==> config.mk <==
export PLATFORM = ihp-sg13g2
export DESIGN_NAME = pad_sequencer
export DESIGN_NICKNAME = d
export VERILOG_FILES = /design/src/rtl/pad_sequencer_pkg.sv /design/src/rtl/pad_sequencer_padder1.sv /design/src/rtl/pad_sequencer.sv
export SDC_FILE = /design/constraint.sdc
export NUM_CORES = 2
export LEC_CHECK = 0
export BUFFER_PORTS_ARGS = -buffer_cell sg13g2_buf_2
export CORE_ASPECT_RATIO = 0.75
export CORE_MARGIN = 17
export CORE_UTILIZATION = 25
export CTS_BUF_LIST = sg13g2_buf_16
export DETAILED_ROUTE_END_ITERATION = 10
export GPL_ROUTABILITY_DRIVEN = 0
export MAX_ROUTING_LAYER = Metal4
export SYNTH_ARGS = -nofsm -noshare
export SYNTH_HDL_FRONTEND = slang
export SYNTH_SLANG_ARGS = --single-unit
export TNS_END_PERCENT = 100
==> constraint.sdc <==
create_clock -name clk -period 1.2 [get_ports clk]
set_input_delay 0.06 -clock clk [delete_from_list [all_inputs] [get_ports clk]]
set_output_delay 0.06 -clock clk [all_outputs]
set_load 0.05 [all_outputs]
==> src/rtl/pad_sequencer_pkg.sv <==
// Shared constants and state encoding for the sponge block padder.
// Imported by the padder1 datapath and the sequencer top.
package pad_sequencer_pkg;

  localparam int RATE_WORDS_DEF = 34;

  localparam logic [7:0] PAD_BYTE   = 8'h06;
  localparam logic [7:0] FINAL_BYTE = 8'h80;

  typedef enum logic [1:0] {
    FILL = 2'd0,
    PAD  = 2'd1,
    FULL = 2'd2
  } state_t;

endpackage

==> src/rtl/pad_sequencer_padder1.sv <==
// Pads a final message word: keeps the valid bytes, places PAD_BYTE
// after them and zeroes the rest.
module pad_sequencer_padder1
  import pad_sequencer_pkg::*;
(
  input  logic [31:0] i_word,
  input  logic [1:0]  i_byte_num,
  output logic [31:0] o_word
);

  always_comb begin
    o_word = '0;
    unique case (1'b1)
      (i_byte_num == 2'd0): o_word = {PAD_BYTE, 24'h0};
      (i_byte_num == 2'd1): o_word = {i_word[31:24], PAD_BYTE, 16'h0};
      (i_byte_num == 2'd2): o_word = {i_word[31:16], PAD_BYTE, 8'h0};
      (i_byte_num == 2'd3): o_word = {i_word[31:8], PAD_BYTE};
      default:              o_word = '0;
    endcase
  end

endmodule

==> src/rtl/pad_sequencer.sv <==
// Assembles message words into one sponge-rate block, padding the
// final word and zero-filling the remaining slots.
module pad_sequencer
  import pad_sequencer_pkg::*;
#(
  parameter int RATE_WORDS = RATE_WORDS_DEF
) (
  input  logic                    clk,
  input  logic                    rst_n,
  input  logic [31:0]             in,
  input  logic                    in_ready,
  input  logic                    is_last,
  input  logic [1:0]              byte_num,
  output logic                    buffer_full,
  output logic [32*RATE_WORDS-1:0] out,
  output logic                    out_ready,
  input  logic                    f_ack
);

  localparam int W  = 32 * RATE_WORDS;
  localparam int CW = $clog2(RATE_WORDS);
  localparam logic [CW-1:0] LAST = CW'(RATE_WORDS - 1);

  state_t        r_state;
  logic [CW-1:0] r_cnt;
  logic          r_final;
  logic          r_out_ready;
  logic [W-1:0]  r_blk;

  logic [31:0]   w_padded;
  logic [31:0]   w_word;

  pad_sequencer_padder1 u_padder1 (
    .i_word     (in),
    .i_byte_num (byte_num),
    .o_word     (w_padded)
  );

  assign w_word      = is_last ? w_padded : in;
  assign buffer_full = (r_state != FILL);
  assign out_ready   = r_out_ready;
  assign out = {r_blk[W-1:8],
                r_blk[7:0] | (r_final ? FINAL_BYTE : 8'h00)};

  always_ff @(posedge clk or negedge rst_n) begin
    if (!rst_n) begin
      r_state     <= FILL;
      r_cnt       <= '0;
      r_final     <= 1'b0;
      r_out_ready <= 1'b0;
      r_blk       <= '0;
    end else begin
      unique case (r_state)
        FILL: begin
          if (in_ready) begin
            r_blk <= {r_blk[W-33:0], w_word};
            if (is_last)
              r_final <= 1'b1;
            if (r_cnt == LAST) begin
              r_state     <= FULL;
              r_out_ready <= 1'b1;
            end else begin
              r_cnt   <= r_cnt + CW'(1);
              r_state <= is_last ? PAD : FILL;
            end
          end
        end
        PAD: begin
          r_blk <= {r_blk[W-33:0], 32'h0};
          if (r_cnt == LAST) begin
            r_state     <= FULL;
            r_out_ready <= 1'b1;
          end else begin
            r_cnt <= r_cnt + CW'(1);
          end
        end
        FULL: begin
          // Any word offered alongside f_ack is dropped on purpose.
          if (f_ack) begin
            r_cnt       <= '0;
            r_final     <= 1'b0;
            r_out_ready <= 1'b0;
            r_state     <= FILL;
          end
        end
        default: r_state <= FILL;
      endcase
    end
  end

endmodule

## Word level (Yosys, flattened, before mapping)

Cells that the tools add are included.

- Register bits after elaboration: 1098

- Add/subtract/negate cells: 1
- Equal/unequal tests: 10
- Muxes and demuxes: 22
- Bitwise logic cells: 1
- Reduce and logical (&&, ||, !) cells: 10

Operator list:

| operator | number |
|---|---|
| one-hot mux 1088 bit (2 select lines) | 1 |
| 2-to-1 mux 1088 bit | 1 |
| one-hot mux 32 bit (4 select lines) | 1 |
| 2-to-1 mux 32 bit | 1 |
| 2-to-1 mux 6 bit | 3 |
| one-hot mux 6 bit (3 select lines) | 1 |
| 2-to-1 mux 2 bit | 4 |
| 2-to-1 mux 8 bit | 1 |
| != test 2 bit, second input constant | 4 |
| bitwise OR 8 bit | 1 |
| adder 6 x 1 -> 6 bit, second input constant | 1 |
| equality test 2 bit, second input constant | 3 |
| equality test 6 bit, second input constant | 1 |
| 2-to-1 mux 1 bit | 6 |
| one-hot mux 2 bit (3 select lines) | 1 |
| AND reduction 3 bit | 2 |
| nonzero test 2 bit | 3 |
| equality test 2 x 1 -> 1 bit, second input constant | 2 |
| logical NOT 2 bit | 2 |
| AND reduction 4 bit | 1 |
| one-hot mux 1 bit (3 select lines) | 1 |
| nonzero test 3 bit | 1 |
| one-hot mux 1 bit (2 select lines) | 1 |
| AND reduction 2 bit | 1 |

## Longest topological paths before layout

- Depth after elaboration: 5
- Depth in mapped cells: 8
- Depth with buffers taken out: 4

## Cells and area by module

A second synthesis with hierarchy kept.

- Cell total of the unflattened synthesis: 3578
- Area, all modules: 86202.6 um^2

By module, submodules not included:

| module | instances | cells each | area an instance (um^2) | seq. area each (um^2) |
|---|---|---|---|---|
| pad_sequencer | 1 | 3539 | 85837.9 | 53789.7 |
| pad_sequencer_padder1 | 1 | 39 | 364.7 | 0.0 |

## Worst setup path before layout

No wires, ideal clock.

- Path kind: reg2reg
- Start: register r_state[0]
- End: register r_blk[1000]
- Library setup time: 0.122 ns
- Arrival: 0.924 ns
- Setup slack: 0.155 ns
- Cell stages (with the launch flop): 9
- Path buffers: 5
- Period minus slack after synthesis: 1.045 ns
- Path through: dfrbpq_1 > buf_16 > inv_1 > a21oi_2 > buf_8 > buf_8 > buf_8 > buf_8 > mux2_1

- Longest elaborated chain between the ends: 3
- Elaborated cells between the ends (all ways): 6

Ends and longest elaborated chain:

| item | RTL line | RTL |
|---|---|---|
| start: declaration | pad_sequencer.sv:24 | `state_t r_state;` |
| start signal: assignment | pad_sequencer.sv:64 | `r_state <= is_last ? PAD : FILL;` |
| equality test 2 x 1 -> 1 bit or logical NOT 2 bit (tied branches) | pad_sequencer.sv:53 | `unique case (r_state)` |
| nonzero test 2 bit (no line) or != test 2 bit (tied branches) | n/a |  |
| AND reduction 2 bit (no line) | n/a |  |
| end signal: assignment | pad_sequencer.sv:56 | `r_blk <= {r_blk[W-33:0], w_word};` |
| end signal: assignment | pad_sequencer.sv:69 | `r_blk <= {r_blk[W-33:0], 32'h0};` |
| end: declaration | pad_sequencer.sv:28 | `logic [W-1:0] r_blk;` |

Parallel ways exist; a longest one is shown, timed or not.
A chain may end at the register's enable or synchronous reset.

## Worst setup path after layout

- Start: register r_state[0]
- End: register r_blk[875]

Same word-level chain as after synthesis.

==> impl_metrics.json <==
{
  "rsz0062_at_grt": "yes",
  "min_path_type": "in2reg",
  "critPathKind": "reg2reg",
  "cts_root_buffer": "buf_16",
  "tap_cells": 0,
  "grt_pass1_wl_um": 290000,
  "worstRegToRegCells": 11,
  "reg2reg_to": "r_blk[875]$_DFFE_PN0P_",
  "tightestPinTransition_ns": 0.265,
  "vias": 26200,
  "cp-end-kind": "flop",
  "rrSetupSlack_ns": -0.03,
  "drive_gt1_frac": 0.410,
  "insertion_delay_ns": 0.46,
  "rr_startpoint": "r_state[0]$_DFFE_PN0P_",
  "yosys.cell_count.top_type": "dfrbpq_1",
  "io_pins": 1129,
  "fp.dieW_um": 707,
  "clock_path_buffers": 4,
  "die-area_um2": 381000,
  "drv_cap": 0,
  "nNetsFinal": 4253,
  "syn_area_um2": 85000,
  "fp.dieH_um": 539,
  "gr-total-overflow": 0,
  "maxSlewHeadroom": 0.894,
  "drt_iter0_markers": 1175,
  "p_leak_nw": 15700,
  "synthTopCellsByArea": "dfrbpq_1, mux2_1, buf_1",
  "grt_pass1_vias": 28500,
  "cts.sinks": 1098,
  "drv_fanout": 1,
  "htreeDepth": 5,
  "cts.clk_slew.worst_paths_ns": 0.02,
  "cp_common_cell": "buf_16",
  "outcome": "complete, but fails checks",
  "setup_tns_ns": -0.251,
  "worstHoldStart": "in[20]",
  "syn_nets": 3598,
  "timing.final.max_slew_violations": 0,
  "core_area_um2": 338000,
  "layout_worst_path_cycle_share": 1.03,
  "rows": 133,
  "fmax_mhz": 812,
  "hold-worst-slack_ns": 0.187,
  "setup_viol": 33,
  "cp_max_fo": 8,
  "min_period_ns": 1.23,
  "path_cells": "inv_4 -> a21oi_2 -> buf_8 -> buf_16 -> buf_16 -> buf_16 -> buf_16 -> buf_2 -> buf_16 -> buf_16 -> mux2_1",
  "drc": 0,
  "area_growth_pct": 23.4,
  "place.port_buffers": 1128,
  "start_kind": "flop",
  "hold_end": "r_blk[20]$_DFFE_PN0P_",
  "required_ns": 1.53,
  "viasPerCell": 6.20,
  "metal2_length_um": 100000,
  "hpwl_um": 177000,
  "synth_top_area_share": 0.633,
  "wl_per_cell_um": 51.1,
  "whs_path_depth": 4,
  "vdd_drop_max_uv": 19200,
  "antenna_found_initial": 7,
  "synth_seq_cells": 1098,
  "cp.arrival_ns": 1.56,
  "avgSynthCellArea_um2": 23.9,
  "layout_setup_ws_ns": -0.0314,
  "synthCells": 3559,
  "wl_um": 216000,
  "pre_cts_ws_ns": -0.517,
  "p_per_area_nw_per_um2": 1340,
  "synth_cell_types": 33,
  "hold_viol": 0,
  "ys_top_cells_by_count": "dfrbpq_1, buf_1, mux2_1",
  "ys_seq_area_frac": 0.633,
  "yosysTopAreaCell": "dfrbpq_1",
  "grt_max_degree": 17,
  "first_pass_iters": 5,
  "slowest_stage": "dfrbpq_2",
  "cts_made_buffers": 187,
  "wl_metal3_um": 114000,
  "ant_nets": 0,
  "routed-wl-metal4_um": 1940,
  "slowest_delay_ns": 0.20,
  "grt_use_total": 0.0964,
  "ys.flop_type": "dfrbpq_1",
  "failed_checks": "fanout limit, setup timing",
  "initial_utilization": 0.251,
  "cts_tree": "done",
  "synth_warnings": 1,
  "finClkSkew_ns": 0.0563
}
## power breakdown
group	internal [mW]	total [mW]	switching (mW)
Sequential	60.8	66.7	5.88
Combinational	17.4	38.7	21.4
Clock	23.9	35.6	11.7
Total	102	141	39.0
## how the worst max path moves through the flow
stage | endpoint | cells past startpoint | from | slack, ns
after floorplan | r_blk[1000]$_DFFE_PN0P_ | 8 | r_state[0]$_DFFE_PN0P_ | 0.15
after global placement | r_blk[749]$_DFFE_PN0P_ | 6 | r_state[0]$_DFFE_PN0P_ | -0.22
after detailed placement | r_blk[118]$_DFFE_PN0P_ | 9 | r_state[0]$_DFFE_PN0P_ | -0.52
after CTS | r_blk[911]$_DFFE_PN0P_ | 9 | r_state[0]$_DFFE_PN0P_ | -0.09
after global routing | r_blk[44]$_DFFE_PN0P_ | 10 | r_state[0]$_DFFE_PN0P_ | -0.08
final | r_blk[875]$_DFFE_PN0P_ | 11 | r_state[0]$_DFFE_PN0P_ | -0.03
## metal layers
metal   share of wire  global-route usage
Metal2           0.46               0.145
Metal5              0                   -
Metal4         0.0090            0.000335
Metal3           0.53               0.134
## cell families (layout without fill, tap and decap cells)
logic type / count (synthesis) / after routing / share of synthesized area
other: 0 / 1 / 0
buffers and inverters: 1264 / 1931 / 0.128
and+or+nand+nor: 81 / 81 / 0.00828
muxes: 1044 / 1044 / 0.223
AOI/OAI and AO/OA: 72 / 72 / 0.00796
DFF: 1098 / 1098 / 0.633
## critical path, delay by kind of cell, from the launching register on
family                 cells  cell delay (ns)
buffers and inverters      9             0.68
flip-flops                 1             0.20
multiplexers               1             0.16
AO/OA/AOI/OAI              1             0.08
## layout make-up
cell class | count | area, um2
Timing Repair Buffer | 1692 | 21500
Antenna cell | 1 | 5.44
Multi-Input combinational cell | 1197 | 20300
Clock inverter | 4 | 25.4
Inverter | 38 | 225
Clock buffer | 197 | 8940
Fill cell | 20800 | 233000
Sequential cell | 1098 | 53900
## through the flow
step	total power [mW]	cells	cell area, um2	utilization
global placement	101	3918	90400	0.267
detailed placement	101	3929	90400	0.267
floorplan	91.0	3559	85000	-
finish	141	4227	105000	0.310
CTS	139	4210	103000	0.303
global route	145	4226	105000	0.310
## cells in the final DEF (no fill, tap or decap), types with 44 or more instances in the layout
cell type,count
dfrbpq_2,55
buf_4,103
nand2_1,47
dfrbpq_1,1043
o21ai_1,57
dlygate4sd3_1,44
buf_1,181
buf_16,265
buf_8,219
buf_2,1077
mux2_1,1044
## what timing repair did
action,CTS,global route
pin swaps,2,8
endpoints found under the setup margin,748,701
setup buffers,39,23
hold buffers,44,0
endpoints found under the hold margin,44,0
resized for setup,214,320
## flip-flops by register name (all words and copies together), names as in the netlist
register / flops
r_blk: 1088
r_final: 1
r_cnt: 6
out_ready: 1
r_state: 2
No activity file was read; power rests on OpenSTA's default activity.
